[config.mk]
export PLATFORM = ihp-sg13g2
export DESIGN_NAME = sdam
export DESIGN_NICKNAME = d
export VERILOG_FILES = /design/src/rtl/sdam.sv
export SDC_FILE = /design/constraint.sdc
export NUM_CORES = 1
export LEC_CHECK = 0
export BUFFER_PORTS_ARGS = -buffer_cell sg13g2_buf_2
export CAP_MARGIN = 20
export CORE_UTILIZATION = 25
export CTS_CLUSTER_SIZE = 8
export DETAILED_ROUTE_END_ITERATION = 6
export SLEW_MARGIN = 5
export SYNTH_ARGS = -nofsm -noshare
export SYNTH_HDL_FRONTEND = slang
export SYNTH_SLANG_ARGS = --single-unit
[constraint.sdc]
create_clock -name scl -period 1.8 [get_ports scl]
set_clock_uncertainty 0.2 [all_clocks]
set_input_delay 0.18 -clock scl [delete_from_list [all_inputs] [get_ports scl]]
set_output_delay 0.18 -clock scl [all_outputs]
set_load 0.005 [all_outputs]
[src/rtl/sdam.sv]
// Serial Data Address Module: write-only two-wire serial receiver.
// Decodes start, write opcode, LSB-first address and data; pulses valid.
module sdam #(
    parameter int ADDR_W = 8,
    parameter int DATA_W = 16
) (
    input  logic              scl,
    input  logic              reset,
    input  logic              sda,
    output logic              avalid,
    output logic [ADDR_W-1:0] aout,
    output logic              dvalid,
    output logic [DATA_W-1:0] dout
);

    localparam int CNT_W = 4;
    localparam int AI_W  = $clog2(ADDR_W);
    localparam int DI_W  = $clog2(DATA_W);

    typedef enum logic [1:0] {
        IDLE,
        CMD,
        ADDR,
        DATA
    } state_e;

    state_e              state_q;
    logic [CNT_W-1:0]    cnt_q;
    logic [ADDR_W-1:0]   addr_q;
    logic [ADDR_W-1:0]   addr_d;
    logic [DATA_W-1:0]   data_q;
    logic [DATA_W-1:0]   data_d;
    logic [ADDR_W-1:0]   aout_q;
    logic [DATA_W-1:0]   dout_q;
    logic                avalid_q;
    logic                dvalid_q;

    // Field contents with the bit sampled at this edge already inserted,
    // so the final data bit lands in dout on the same edge.
    always_comb begin
        addr_d = addr_q;
        data_d = data_q;
        addr_d[cnt_q[AI_W-1:0]] = sda;
        data_d[cnt_q[DI_W-1:0]] = sda;
    end

    always_ff @(posedge scl) begin
        if (reset) begin
            state_q  <= IDLE;
            cnt_q    <= '0;
            addr_q   <= '0;
            data_q   <= '0;
            aout_q   <= '0;
            dout_q   <= '0;
            avalid_q <= 1'b0;
            dvalid_q <= 1'b0;
        end else begin
            avalid_q <= 1'b0;
            dvalid_q <= 1'b0;
            unique case (state_q)
                IDLE: begin
                    // Only a clean 0 starts a frame; X/Z stays idle.
                    if (sda == 1'b0) begin
                        state_q <= CMD;
                    end
                end
                CMD: begin
                    cnt_q   <= '0;
                    state_q <= (sda == 1'b1) ? ADDR : IDLE;
                end
                ADDR: begin
                    addr_q <= addr_d;
                    if (cnt_q == CNT_W'(ADDR_W - 1)) begin
                        cnt_q   <= '0;
                        state_q <= DATA;
                    end else begin
                        cnt_q <= cnt_q + 1'b1;
                    end
                end
                DATA: begin
                    data_q <= data_d;
                    if (cnt_q == CNT_W'(DATA_W - 1)) begin
                        cnt_q    <= '0;
                        aout_q   <= addr_q;
                        dout_q   <= data_d;
                        avalid_q <= 1'b1;
                        dvalid_q <= 1'b1;
                        state_q  <= IDLE;
                    end else begin
                        cnt_q <= cnt_q + 1'b1;
                    end
                end
                default: begin
                    state_q <= IDLE;
                end
            endcase
        end
    end

    assign avalid = avalid_q;
    assign dvalid = dvalid_q;
    assign aout   = aout_q;
    assign dout   = dout_q;

endmodule

[ihp-sg13g2_excerpts/config.mk]
# Excerpt of ihp-sg13g2/config.mk
# A value set with ?= is a default, which the design's own settings replace.
export DONT_USE_CELLS += \
sg13g2_lgcp_1 \
sg13g2_sighold \
sg13g2_slgcp_1 \
sg13g2_dfrbp_2
export MIN_ROUTING_LAYER    ?= Metal2
export MAX_ROUTING_LAYER    ?= Metal5
[ihp-sg13g2_excerpts/tech.lef]
# Excerpt of ihp-sg13g2/lef/sg13g2_tech.lef
LAYER Metal1
  TYPE ROUTING ;
  DIRECTION HORIZONTAL ;
  PITCH 0.42 ;
  WIDTH 0.16 ;
END Metal1
LAYER Metal2
  TYPE ROUTING ;
  DIRECTION VERTICAL ;
  PITCH 0.48 ;
  WIDTH 0.20 ;
END Metal2
LAYER Metal3
  TYPE ROUTING ;
  DIRECTION HORIZONTAL ;
  PITCH 0.42 ;
  WIDTH 0.20 ;
END Metal3
LAYER Metal4
  TYPE ROUTING ;
  DIRECTION VERTICAL ;
  PITCH 0.48 ;
  WIDTH 0.20 ;
END Metal4
LAYER Metal5
  TYPE ROUTING ;
  DIRECTION HORIZONTAL ;
  PITCH 0.42 ;
  WIDTH 0.20 ;
END Metal5
# Excerpt of ihp-sg13g2/lef/sg13g2_stdcell.lef
SITE CoreSite
  CLASS CORE ;
  SIZE 0.48 BY 3.78 ;
END CoreSite
[ihp-sg13g2_excerpts/setRC.tcl]
# Excerpt of ihp-sg13g2/setRC.tcl
# kohm/um and pF/um, for estimates until the routed wires are extracted.
set_layer_rc -layer Metal2 -resistance 2.53519E-03 -capacitance 1.69121E-04
set_layer_rc -layer Metal3 -resistance 1.54329E-03 -capacitance 1.82832E-04
set_layer_rc -layer Metal4 -resistance 6.31424E-04 -capacitance 1.66454E-04
set_layer_rc -layer Metal5 -resistance 6.84051E-04 -capacitance 8.57431E-05
set_wire_rc -signal -resistance 2.07259E-03 -capacitance 1.73072E-04
set_wire_rc -clock -resistance 2.48603E-03 -capacitance 1.44812E-04
[ihp-sg13g2_excerpts/cells.lib]
/* Parts of the Liberty data used for synthesis and timing (excerpt, values as in the source).
   Cells: for some kinds of gate, the type with the most total area after synthesis of run 1. Some
   cells of the worst setup path after layout of run 1 are included. Delay tables are given for some
   arcs of that path, cut to the rows and columns near its slews and loads. Of an arc's conditions,
   only those that set its delay on the path are kept. Further tables are examples, with their first
   few index points only. Other cells, attributes and tables are omitted. */
/* ihp-sg13g2/lib/sg13g2_stdcell_typ_1p20V_25C.lib */
library (sg13g2_stdcell_typ_1p20V_25C) {
  delay_model : table_lookup;
  capacitive_load_unit (1,pf);
  leakage_power_unit : "1pW";
  time_unit : "1ns";
  voltage_unit : "1V";
  nom_temperature : 25;
  nom_voltage : 1.2;
  operating_conditions (sg13g2_stdcell_typ_1p20V_25C) {
    process : 1;
    temperature : 25;
    voltage : 1.2;
  }
  power_lut_template (POWER_7x7ds1) {
    variable_1 : input_transition_time;
    variable_2 : total_output_net_capacitance;
  }
  lu_table_template (TIMING_DELAY_7x7ds1) {
    variable_1 : input_net_transition;
    variable_2 : total_output_net_capacitance;
  }
  power_lut_template (passive_POWER_7x1ds1) {
    variable_1 : input_transition_time;
  }
  cell (sg13g2_buf_1) {
    area : 7.2576;
    cell_leakage_power : 110.317;
    pin (X) {
      direction : "output";
      function : "A";
      max_capacitance : 0.3;
      timing () {
        related_pin : "A";
        timing_sense : positive_unate;
        timing_type : combinational;
        cell_rise (TIMING_DELAY_7x7ds1) {
          index_1 ("0.174, 0.3294");
          index_2 ("0.039, 0.0648, 0.108");
          values ( \
            "0.214343, 0.286279, 0.406452", \
            "0.246186, 0.317797, 0.437829" \
          );
        }
      }
    }
    pin (A) {
      direction : "input";
      capacitance : 0.00226339;
    }
  }
  cell (sg13g2_dfrbpq_1) {
    area : 48.9888;
    cell_leakage_power : 510.516;
    pin (Q) {
      direction : "output";
      function : "IQ";
      max_capacitance : 0.3;
      timing () {
        related_pin : "CLK";
        timing_sense : non_unate;
        timing_type : rising_edge;
        cell_rise (TIMING_DELAY_7x7ds1) {
          index_1 ("0.0186, 0.0966");
          index_2 ("0.0234, 0.039");
          values ( \
            "0.221556, 0.264872", \
            "0.259702, 0.303134" \
          );
        }
      }
    }
    pin (CLK) {
      direction : "input";
      capacitance : 0.00276968;
      internal_power () {
        rise_power (passive_POWER_7x1ds1) {
          index_1 ("0.0186, 0.0966, 0.174");
          values ( \
            "0.0110468, 0.0106605, 0.0106869" \
          );
        }
      }
    }
    pin (D) {
      direction : "input";
      capacitance : 0.00141962;
    }
    pin (RESET_B) {
      direction : "input";
      capacitance : 0.00508666;
    }
    ff (IQ,IQN) {
      clear : "RESET_B'";
      clocked_on : "CLK";
      next_state : "D";
    }
  }
  cell (sg13g2_mux2_1) {
    area : 18.144;
    cell_leakage_power : 246.339;
    pin (X) {
      direction : "output";
      function : "(!S*A0)+(S*A1)";
      max_capacitance : 0.3;
      timing () {
        related_pin : "S";
        timing_sense : negative_unate;
        timing_type : combinational;
        when : "(A0 * !A1)";
        cell_fall (TIMING_DELAY_7x7ds1) {
          index_1 ("0.0966, 0.174, 0.3294");
          index_2 ("0.001, 0.0234, 0.039");
          values ( \
            "0.171992, 0.237997, 0.274246", \
            "0.193266, 0.259153, 0.295551", \
            "0.223782, 0.289763, 0.326061" \
          );
        }
      }
      internal_power () {
        related_pin : "S";
        rise_power (POWER_7x7ds1) {
          index_1 ("0.0186, 0.0966");
          index_2 ("0.001, 0.0234");
          values ( \
            "0.00907677, 0.00945737", \
            "0.00898543, 0.00934673" \
          );
        }
      }
    }
    pin (A0) {
      direction : "input";
      capacitance : 0.00278055;
    }
    pin (A1) {
      direction : "input";
      capacitance : 0.00288461;
    }
    pin (S) {
      direction : "input";
      capacitance : 0.00505031;
    }
  }
  cell (sg13g2_nor2_2) {
    area : 10.8864;
    pin (Y) {
      direction : "output";
      function : "!(A+B)";
      max_capacitance : 0.3;
      timing () {
        related_pin : "B";
        timing_sense : negative_unate;
        timing_type : combinational;
        cell_rise (TIMING_DELAY_7x7ds1) {
          index_1 ("0.0966, 0.174");
          index_2 ("0.039, 0.0648");
          values ( \
            "0.179925, 0.255235", \
            "0.212425, 0.289809" \
          );
        }
      }
    }
    pin (A) {
      direction : "input";
      capacitance : 0.00580332;
    }
    pin (B) {
      direction : "input";
      capacitance : 0.00560432;
    }
  }
  cell (sg13g2_nor2b_1) {
    area : 9.072;
    cell_leakage_power : 130.258;
    pin (Y) {
      direction : "output";
      function : "!(A+!B_N)";
      max_capacitance : 0.3;
    }
    pin (A) {
      direction : "input";
      capacitance : 0.00292348;
    }
    pin (B_N) {
      direction : "input";
      capacitance : 0.00226593;
    }
  }
}
=== Yosys cells after proc, flatten, opt, wreduce, memory -nomap -nowiden ===
Cells that the tools add are included.
W data, S select, Z words.

* Eq/ne operators: 8
* Reductions and logical operators: 7
* Bitwise gates (word level): 1
* $lt $le $gt $ge: 4
* Add/subtract/negate cells: 1
* Muxes and demuxes: 15

{| class="wikitable"
|+ Operator list
! operator !! number
|-
| $bwmux W16 || 1
|-
| $pmux W4 S3 || 1
|-
| $bwmux W8 || 1
|-
| $mux W2 || 4
|-
| $mux W4 || 2
|-
| $pmux W2 S4 || 1
|-
| $ne A2 B2 Y1 const B || 3
|-
| $lt A4 B5 Y1 const B || 1
|-
| $add A4 B1 Y4 const B || 1
|-
| $demux W1 S4 || 1
|-
| $eq A2 B2 Y1 const B || 2
|-
| $eq A4 B3 Y1 const B || 1
|-
| $eq A4 B4 Y1 const B || 1
|-
| $ge A4 B1 Y1 const B || 1
|-
| $lt A3 B4 Y1 const B || 1
|-
| $demux W1 S3 || 1
|-
| $ge A3 B1 Y1 const B || 1
|-
| $mux W1 || 3
|-
| $reduce_and A3 Y1 || 1
|-
| $reduce_bool A3 Y1 || 1
|-
| $eq A2 B1 Y1 const B || 1
|-
| $logic_and A1 B1 Y1 || 2
|-
| $logic_not A2 Y1 || 1
|-
| $reduce_and A2 Y1 || 1
|-
| other kinds (2) || 2
|}

* Register bits: 55
* Input bits: 3
* Output and inout bits: 26

=== Longest topological paths before layout ===
Gate-level depths: netlist of run 1.

* Depth after elaboration: 5
* Gate-level depth with buffers: 6

=== Worst setup path before layout of run 1 ===
Ideal clock, no wire load.

* Path kind: register to register
* Start point: register cnt_q[2]
* End point: register dout_q[7], in the netlist dout[7]
* Stages on the path, launching flop included: 7
* Period minus slack after synthesis: 1.197 ns
* Setup slack: 0.603 ns
* Arrival: 0.875 ns
* Library setup time: 0.122 ns
* Data required time: 1.478 ns
* Cells stage by stage: dfrbpq_1 -> buf_8 -> nand4_1 -> nor2_2 -> buf_8 -> buf_16 -> mux2_1

* Word-level cells in the longest chain between the ends: 5

{| class="wikitable"
|+ RTL lines
! item !! RTL line !! source
|-
| from (decl) || 28 || <nowiki>logic [CNT_W-1:0] cnt_q;</nowiki>
|-
| from (signal assigned) || 77 || <nowiki>cnt_q <= cnt_q + 1'b1;</nowiki>
|-
| from (signal assigned) || 90 || <nowiki>cnt_q <= cnt_q + 1'b1;</nowiki>
|-
| $lt A4 B5 Y1 (implied by the code) or $ge A4 B1 Y1 (tied branches) || 44 || <nowiki>data_d[cnt_q[DI_W-1:0]] = sda;</nowiki>
|-
| $logic_and A1 B1 Y1 (implied by the code) || 44 ||
|-
| $mux W1 (implied by the code) || 44 ||
|-
| $demux W1 S4 || 44 ||
|-
| $bwmux W16 || 44 ||
|-
| to (signal assigned) || 85 || <nowiki>dout_q <= data_d;</nowiki>
|-
| to (decl) || 34 || <nowiki>logic [DATA_W-1:0] dout_q;</nowiki>
|}

Parallel ways exist; a longest one is shown, timed or not.
A chain may end at the register's enable or synchronous reset.

=== Worst setup path in the final report of run 1 ===
* Start point: register cnt_q[2]
* End point: register dout_q[14], in the netlist dout[14]

The elaborated chain is that of the path after synthesis.

=== Use of the excerpt's cells after synthesis of run 1 ===
{| class="wikitable"
|+ Instances and area
! library cell !! number !! area of all instances (um^2)
|-
| dfrbpq_1 || 54 || 2645.4
|-
| mux2_1 || 49 || 889.1
|-
| nor2b_1 || 50 || 453.6
|-
| buf_1 || 15 || 108.9
|-
| nor2_2 || 1 || 10.9
|-
| types not in the excerpt (16) || 63 || 665.9
|-
| total || 232 || 4773.7
|}

=== Worst setup path after layout of run 1, arc by arc ===
Extracted parasitics: loads include the wires, and delays are computed at the effective capacitance, not at the whole load.

* Path kind: register to register
* Launch clock arrival: 0.2272 ns

{| class="wikitable"
|+ Arc by arc
! library cell !! timing arc !! edge in and out !! wire delay to the input (ns) !! slew at the input (ns) !! fanout !! load capacitance (pF) !! cell delay (ns) !! output arrival (ns)
|-
| dfrbpq_1 || CLK to Q || rise to rise || 0.0000 || 0.0497 || 8 || 0.0305 || 0.2564 || 0.4835
|-
| nand4_1 || D to Y || rise to fall || 0.0003 || 0.1292 || 2 || 0.0091 || 0.1824 || 0.6663
|-
| nor2_2 || B to Y || fall to rise || 0.0000 || 0.1466 || 8 || 0.0465 || 0.2222 || 0.8885
|-
| buf_1 || A to X || rise to rise || 0.0017 || 0.2124 || 8 || 0.0465 || 0.2428 || 1.1330
|-
| mux2_1 || S to X || rise to fall || 0.0002 || 0.1946 || 1 || 0.0035 || 0.2045 || 1.3378
|}

* Arrival: 1.3378 ns
* Data required time: 1.7090 ns
* Setup slack: 0.3712 ns

==> run metrics, run 1 <==
Rows=36; vias=1,673; placed insts=about 320; CTS sink cnt=54; worst hold margin=around 38 ps; deepest clock path buffer count=2; max_slew headroom=85.9%; Hold Path Class=in2reg; leakage power=0.846 uW; share of layout cells above drive strength 1=11.8%; Core Footprint=18,700 um2; Seq/Total Area, Yosys=55.4%; max-slew violation count=0; worst skew pair latency=~230 ps; largest net degree at the start of global routing=9; setup ws final=371 ps; die width=around 170 um; initial drt markers=64; Pre-antenna DRT Iters=4; number of global-route vias before repair=1,881; max-cap check violation count=0; gr usage total=3.37%; Initial Util=25.5%; die height=around 170 um; Yosys top cell by area=dfrbpq_1; CP max FO=8; capturing point of the worst reg2reg path=dout[14]$_SDFFE_PP0P_; status=complete, no violations; Yosys top cell area share=approximately 55%; CTS H-Tree Depth=3; Synth Register Bits=54; Via density=5.07; Place WS=376 ps; DRT antenna net count=0; root buf cell=buf_4; Max stage delay cell, worst path=dfrbpq_1; number of fill cells=1,256; crit path to=dout[14]$_SDFFE_PP0P_; gpl congestion=0.475; register area=2650 um2; Netlist cell types=21; Power Density=386 nW/um2; clock-pin slew on the worst setup and hold paths=50 ps; TritonCTS Buffers=9; multi-input logic area=1860 um2; R2R Setup Slk=between 300 and 400 ps; Avg Inst Size Synth=20.6 um2; Final TNS setup=0 ps; Routed wire per std cell=approximately 22 um; first-pass GRT wire length=11.7 mm; Post-DP HPWL=5.59 mm; Critical Path AT=between 1000 and 1500 ps; FMAX=700 MHz; Hold Crit Depth=3; fin crit share=79.4%; RSZ-0062 raised after global routing=false; initial antenna violation count=0; CP Capture Type=flip-flop; fin nets=333; Worst Setup Start Kind=flip-flop; Setup crit start=cnt_q[2]$_SDFFE_PP0P_; Worst Min Path Start=reset; total grt overflow=0; pins over their fanout limit=0; buffers added on ports=28; Mapped Area=~4800 um2; Fin. Hold Viols=0; residual DRC count=0; final setup fails=0; Yosys warnings=1; crit path kind=reg2reg; Critical Path, Cell by Cell=nand4_1 -> nor2_2 -> buf_1 -> mux2_1; R2R depth=4; Least-Margin Pin Slew=354 ps; Mapped Cells=232; Tapcells=0; r2r startpoint=cnt_q[2]$_SDFFE_PP0P_; VDD IR max=0.00139 V; Final min period=1430 ps; Post-Layout Cell Count=330; die area=roughly 30,000 um2; Routed WL=7.19 mm; Crit path largest cell delay=260 ps; num ports=29; CTS tree=done; ANT cells=0; synth top area cells=dfrbpq_1 55%, mux2_1 19%, nor2b_1 9.5%, nor3_1 2.7%, buf_1 2.3%; Worst Path Required=1710 ps; Synth-to-Final Area Change=15.2%
[repair_timing]
item	in CTS	in global routing
setup buffers	0	0
hold endpoints to repair	2	0
hold buffers	1	0
resized for setup	0	0
[cells in the final DEF (no fill, tap or decap), drive strengths merged]
cell type / n
or2: 1
nor2: 6
nand3: 2
nand4: 2
dfrbpq: 54
dlygate4sd3: 1
a21oi: 6
xnor2: 1
or3: 1
tiehi: 54
nor3: 14
nor2b: 50
buf: 61
nor4: 7
mux2: 49
o21ai: 1
nand2: 6
inv: 5
nand2b: 9
[worst max-delay path, delay by kind of cell (launching register included)]
kind	cells	cell delay (ps)
and+or+nand+nor	2	400
buffers and inverters	1	240
DFF	1	260
muxes	1	200
[worst min path at each step]
| stage | endpoint | slack (ps) |
|---|---|---|
| CTS | cnt_q[3]$_SDFFE_PP0P_ | 30 |
| global placement | cnt_q[1]$_SDFFE_PP0P_ | 140 |
| floorplan | state_q[1]$_SDFFE_PP0P_ | 100 |
| global route | cnt_q[3]$_SDFFE_PP0P_ | 60 |
| detailed placement | cnt_q[1]$_SDFFE_PP0P_ | 160 |
| finish | cnt_q[3]$_SDFFE_PP0P_ | 40 |
[state kept, by name, indices dropped and copies added (netlist names)]
name	cells
addr_q	8
dvalid	1
cnt_q	4
dout	16
aout	8
state_q	2
data_q	15
[metal layers]
metal / vias up / GRT usage [%] / share of wire, % / wire length, um
Metal2: 706 / 8.27 / 55 / 3920
Metal1: 961 / - / - / -
Metal5: - / 0 / 0 / 0
Metal4: 0 / 0 / 0.18 / 13
Metal3: 6 / 5.51 / 45 / 3250
[area by class of cell]
class	count	share of cell area [%]
tie	54	7.13
clock inverter	2	0.198
multi-input combinational	155	33.8
sequential	54	48.1
timing repair buffer	53	8.12
inverter	3	0.297
clock buffer	9	2.38
[synth_stat cells (all sizes together)]
| cell | number |
|---|---|
| dfrbpq | 54 |
| nand2 | 6 |
| nand2b | 9 |
| xnor2 | 1 |
| inv | 3 |
| nor2b | 50 |
| or2 | 1 |
| nor3 | 14 |
| mux2 | 49 |
| a21oi | 6 |
| nand4 | 2 |
| buf | 19 |
| nor2 | 6 |
| nor4 | 7 |
| or3 | 1 |
| tiehi | 1 |
| nand3 | 2 |
| o21ai | 1 |
[power breakdown]
part / switching (uW) / internal, uW
clock network: 246 / 188
logic: 44.5 / 17.4
registers: 4.17 / 1620
total: 295 / 1830
[metrics by stage]
stage | area, um2 | utilization, % | power (uW)
finish | 5500 | 29.3 | 2120
global route | 5500 | 29.3 | 2190
CTS | 5500 | 29.3 | 2150
detailed placement | 5340 | 28.5 | 1710
global placement | 5340 | 28.5 | 1710
floorplan | 5160 | - | 1690
[kinds of logic (layout without fill, tap and decap cells)]
group / Yosys count / in the layout / synth area share [%]
buffers and inverters: 22 / 67 / 5.51
other: 1 / 54 / 0.152
and+or+nand+nor: 98 / 98 / 18.7
xor gates and xnor gates: 1 / 1 / 0.304
DFF: 54 / 54 / 55.4
muxes: 49 / 49 / 18.6
AOI/OAI and AO/OA: 7 / 7 / 1.33
Note: power is estimated with default switching activity, not from simulation.
==> run 2: changes to the inputs <==
- clock period: 1.8 -> 1.21 ns (I/O delays scaled with it)
==> run metrics, run 2 (same netlist as run 1, synthesis figures left out) <==
R2R Setup Slk=5 ps (-370 ps); buffers added on ports=28 (unchanged); Synth-to-Final Area Change=22.4%; fin crit share=99.6% (+20 points); Routed WL=7.70 mm (+7.1%); DRT antenna net count=0 (unchanged); Worst Min Path Start=reset; CP max FO=6 (-2); capturing point of the worst reg2reg path=dout[5]$_SDFFE_PP0P_; leakage power=0.830 uW (-1.9%); Metal2 Wirelength=4.25 mm (+8.3%); Tot Pwr=3190 uW (+50%); first-pass GRT wire length=12.6 mm (+7.7%); root buf cell=buf_4; Tapcells=0 (unchanged); Hold Crit Depth=3 (unchanged); gpl congestion=0.477 (+0.42%); VDD IR max=0.00158 V (+13%); Metal3 wire len=3.33 mm (+2.4%); Initial Util=25.5% (unchanged); r2r startpoint=state_q[1]$_SDFFE_PP0P_; Place WS=-41.6 ps (-418 ps); final setup fails=0 (unchanged); Post-DP HPWL=5.81 mm (+4.0%); residual DRC count=0 (unchanged); share of layout cells above drive strength 1=18.9% (+7.1 points); Hold EP=data_q[14]$_SDFFE_PP0P_; status=complete, no violations; largest net degree at the start of global routing=9 (unchanged); CTS sink cnt=54 (unchanged); CTS H-Tree Depth=3 (unchanged); R2R depth=4 (unchanged); Worst Path Required=1130 ps (-580 ps); initial drt markers=65 (+1.6%); die height=173 um (unchanged); total grt overflow=0 (unchanged); number of global-route vias before repair=1,936 (+2.9%); max-cap check violation count=0 (unchanged); max_slew headroom=87.0% (+1.1 points); crit path kind=reg2reg; Hold Path Class=in2reg; fin nets=352 (+5.7%); Pre-antenna DRT Iters=4 (unchanged); Final min period=1200 ps (-224 ps); die area=30,000 um2 (unchanged); Core Footprint=18,700 um2 (unchanged); number of fill cells=1,232 (-1.9%); Largest register FFs=16 (unchanged); pins over their fanout limit=0 (unchanged); clock-pin slew on the worst setup and hold paths=50 ps (about the same); die width=173 um (unchanged); vias=1,770 (+5.8%); ANT cells=0 (unchanged); num ports=29 (unchanged); CP Capture Type=flip-flop; most frequent cells in the layout=54 x tiehi, 50 x nor2b_1, 49 x mux2_1, 49 x dfrbpq_1, 35 x buf_2; deepest clock path buffer count=2 (unchanged); worst skew pair latency=240 ps (about the same); most common cell after layout, fill and taps aside=tiehi; Metal4 WL=120 um (+820%); RSZ-0062 raised after global routing=true; FMAX=830 MHz (+19%); Power Density=547 nW/um2 (+41%); max-slew violation count=0 (unchanged); CTS tree=done; Rows=36 (unchanged); TritonCTS Buffers=9 (unchanged); Fin. Hold Viols=0 (unchanged); setup ws final=5.30 ps (-366 ps); Least-Margin Pin Slew=327 ps (-26.8 ps); Post-Layout Cell Count=349 (+5.8%); Worst Setup Start Kind=flip-flop; gr usage total=3.68% (+0.32 points); placed insts=329 (+3.5%); Routed wire per std cell=22.1 um (+1.3%); Via density=5.07 (about the same); Critical Path AT=1130 ps (-210 ps); fin util=31.2% (+1.8 points); initial antenna violation count=0 (unchanged)
-- run 2: worst max path at each step --
stage,from,to,cells past startpoint
6_report,state_q[1]$_SDFFE_PP0P_,dout[5]$_SDFFE_PP0P_,4
5_1_grt,cnt_q[1]$_SDFFE_PP0P_,aout[1]$_SDFFE_PP0P_,4
4_1_cts,state_q[0]$_SDFFE_PP0P_,aout[1]$_SDFFE_PP0P_,4
3_5_place_dp,state_q[1]$_SDFFE_PP0P_,data_q[8]$_SDFFE_PP0P_,4
3_3_place_gp,state_q[1]$_SDFFE_PP0P_,data_q[8]$_SDFFE_PP0P_,4
2_1_floorplan,cnt_q[2]$_SDFFE_PP0P_,dout[7]$_SDFFE_PP0P_,6
-- run 2: area by class of cell --
type | count | area (um2) | share of cell area (%)
Inverter | 3 | 16.3 | 0.280
Timing Repair Buffer | 72 | 700 | 12.0
Clock inverter | 2 | 10.9 | 0.186
Tie cell | 54 | 392 | 6.71
Clock buffer | 9 | 131 | 2.24
Multi-Input combinational cell | 155 | 1940 | 33.2
Sequential cell | 54 | 2650 | 45.4
-- run 2: where the power goes --
part | internal (uW) | total, uW | switching, uW
clock network | 279 | 655 | 375
logic | 40.1 | 115 | 74.8
registers | 2420 | 2420 | 6.20
-- run 2: critical path, stage by stage, from the launching register on --
cell and delay [ps]:
dfrbpq_2 220, nand4_1 150, nor2_2 210, buf_8 140, mux2_1 160
-- run 2: metrics by stage --
step                      instance area, um2  TNS [ps]  hold slack [ps]
after floorplan                         5160         0             43.6
after global placement                  5460     -30.8              145
after detailed placement                5460     -80.4              148
after CTS                               5670      -123             23.4
after global routing                    5840     -1330             18.4
final                                   5840         0             25.1
-- run 2: repair_timing --
item                       in CTS  in global routing
pin swaps                       0                  2
hold buffers                    1                  0
resized for setup               3                 23
hold endpoints to repair        2                  0
setup buffers                   2                  6
setup endpoints to repair      19                 39
-- run 2: layer usage --
metal / part of all wire (%) / vias to the layer above / GRT usage (%)
Metal2: 55 / 746 / 9.47
Metal4: 1.6 / 0 / 0.0450
Metal3: 43 / 21 / 5.66
Metal1: - / 1003 / -
Metal5: 0 / - / 0
==> run 3: changes to the inputs <==
- CORE_UTILIZATION: 25 -> 45
- PLACE_DENSITY: unset -> 0.68
==> run metrics, run 3 (same netlist as run 1, synthesis figures left out) <==
buffers added on ports=28 (unchanged); status=finished, violations left; largest net degree at the start of global routing=9 (unchanged); pins over their fanout limit=0 (unchanged); placed insts=333 (+1.2%); Final TNS setup=-0.390 ps (-0.390 ps); Post-DP HPWL=5.46 mm (-6.1%); Critical Path, Cell by Cell=nand2_1 -> buf_4 -> nor3_1 -> mux2_1; crit path kind=reg2reg; initial antenna violation count=0 (unchanged); worst hold margin=39.5 ps (+14.3 ps); CTS tree=done; number of fill cells=538 (-56%); Crit path largest cell delay=200 ps (-20 ps); Largest register FFs=16 (unchanged); initial drt markers=108 (+66%); first-pass GRT wire length=11.7 mm (-6.9%); TritonCTS Buffers=9 (unchanged); num ports=29 (unchanged); Pre-antenna DRT Iters=4 (unchanged); DP Area=5510 um2 (+0.76%); share of layout cells above drive strength 1=18.1% (-0.86 points); leakage power=0.297 uW (-64%); Final min period=1210 ps (+5.69 ps); CP Capture Type=flip-flop; FMAX=826 MHz (-0.47%); r2r startpoint=state_q[0]$_SDFFE_PP0P_; Hold Path Class=in2reg; CTS sink cnt=54 (unchanged); deepest clock path buffer count=2 (unchanged); number of global-route vias before repair=1,931 (-0.26%); Tapcells=0 (unchanged); failing checks=setup timing; max-slew violation count=0 (unchanged); Rows=26 (-28%); gpl congestion=0.484 (+1.5%); Post-Layout Cell Count=349 (unchanged); RSZ-0062 raised after global routing=true; Top delay family on crit path=simple AND/OR/NAND/NOR gates; fin nets=352 (unchanged); die area=19,000 um2 (-37%); Initial Util=47.3% (+22 points); Routed wire per std cell=20.2 um (-8.5%); root buf cell=buf_4; clock-pin slew on the worst setup and hold paths=50 ps (about the same); most frequent cells in the layout=54 x tiehi, 50 x nor2b_1, 49 x mux2_1, 49 x dfrbpq_1, 37 x buf_2; gr usage total=5.42% (+1.7 points); max-cap check violation count=0 (unchanged); design area=5800 um2 (-0.78%); Core Footprint=10,100 um2 (-46%); max_slew headroom=92.2% (+5.2 points); vias=1,781 (+0.62%); Worst Setup Start Kind=flip-flop; Synth-to-Final Area Change=21.4%; Worst Min Path Start=reset; DRT antenna net count=0 (unchanged); residual DRC count=0 (unchanged); final setup fails=1 (+1); VDD IR max=0.00439 V (+180%); Power Density=550 nW/um2 (+0.71%); most common cell after layout, fill and taps aside=tiehi; Max stage delay cell, worst path=dfrbpq_2; WP buf/inv=1 (unchanged); die width=138 um (-20%); fin crit share=100% (+0.47 points); Routed WL=7.05 mm (-8.5%); CTS H-Tree Depth=3 (unchanged); Worst Path Required=1130 ps (about the same); total grt overflow=0 (unchanged); Via density=5.10 (+0.62%); Fin. Hold Viols=0 (unchanged); setup ws final=-0.390 ps (-5.69 ps); ANT cells=0 (unchanged); CP max FO=8 (+2); die height=138 um (-20%); Critical Path AT=1130 ps (about the same); Least-Margin Pin Slew=196 ps (-130 ps); Setup crit start=state_q[0]$_SDFFE_PP0P_; worst skew pair latency=230 ps (about the same)
-- run 3: cell type report --
type                            instances  area, um2  area share (%)
Multi-Input combinational cell        155       1900            32.7
Sequential cell                        54       2650            45.8
Timing Repair Buffer                   72        697            12.0
Clock inverter                          2       10.9           0.188
Clock buffer                            9        131            2.25
Tie cell                               54        392            6.76
Inverter                                3       16.3           0.282
-- run 3: power by group --
part,switching (uW),internal [uW]
Sequential,4.62,2420
Combinational,75.5,43.1
Clock,371,279
-- run 3: final timing paths --
path / to / slack (ps) / depth (start not counted)
worst max-delay path: data_q[5]$_SDFFE_PP0P_ / -0.4 / 4
worst min-delay path: cnt_q[3]$_SDFFE_PP0P_ / 40 / 4
worst max register to register: data_q[5]$_SDFFE_PP0P_ / -0.4 / 4
worst min register to register: cnt_q[3]$_SDFFE_PP0P_ / 180 / 2
-- run 3: what timing repair did --
item | 4_1_cts | 5_1_grt
hold buffers | 3 | 0
pin swaps | 0 | 2
gates resized for setup | 3 | 15
setup buffers | 0 | 2
endpoints found under the setup margin | 4 | 43
hold endpoints to repair | 5 | 0
-- run 3: worst min-delay path, stage by stage --
cell,delay [ps]
buf_2,90
buf_8,90
buf_1,100
a21oi_1,40
-- run 3: metrics by stage --
| step | setup WS (ps) | power, uW | util [%] |
|---|---|---|---|
| after floorplan | 13.3 | 2520 | - |
| after global placement | 17.1 | 2560 | 54.5 |
| after detailed placement | -23.8 | 2560 | 54.5 |
| after CTS | 0.271 | 3200 | 56.6 |
| after global routing | -64.9 | 3300 | 57.4 |
| final | -0.390 | 3190 | 57.4 |
-- run 3: metal layers --
| layer | global-route usage, % | vias up | routed length [um] |
|---|---|---|---|
| Metal1 | - | 1009 | - |
| Metal2 | 13.2 | 745 | 3730 |
| Metal5 | 0 | - | 0 |
| Metal4 | 0 | 0 | 111 |
| Metal3 | 9.03 | 27 | 3210 |
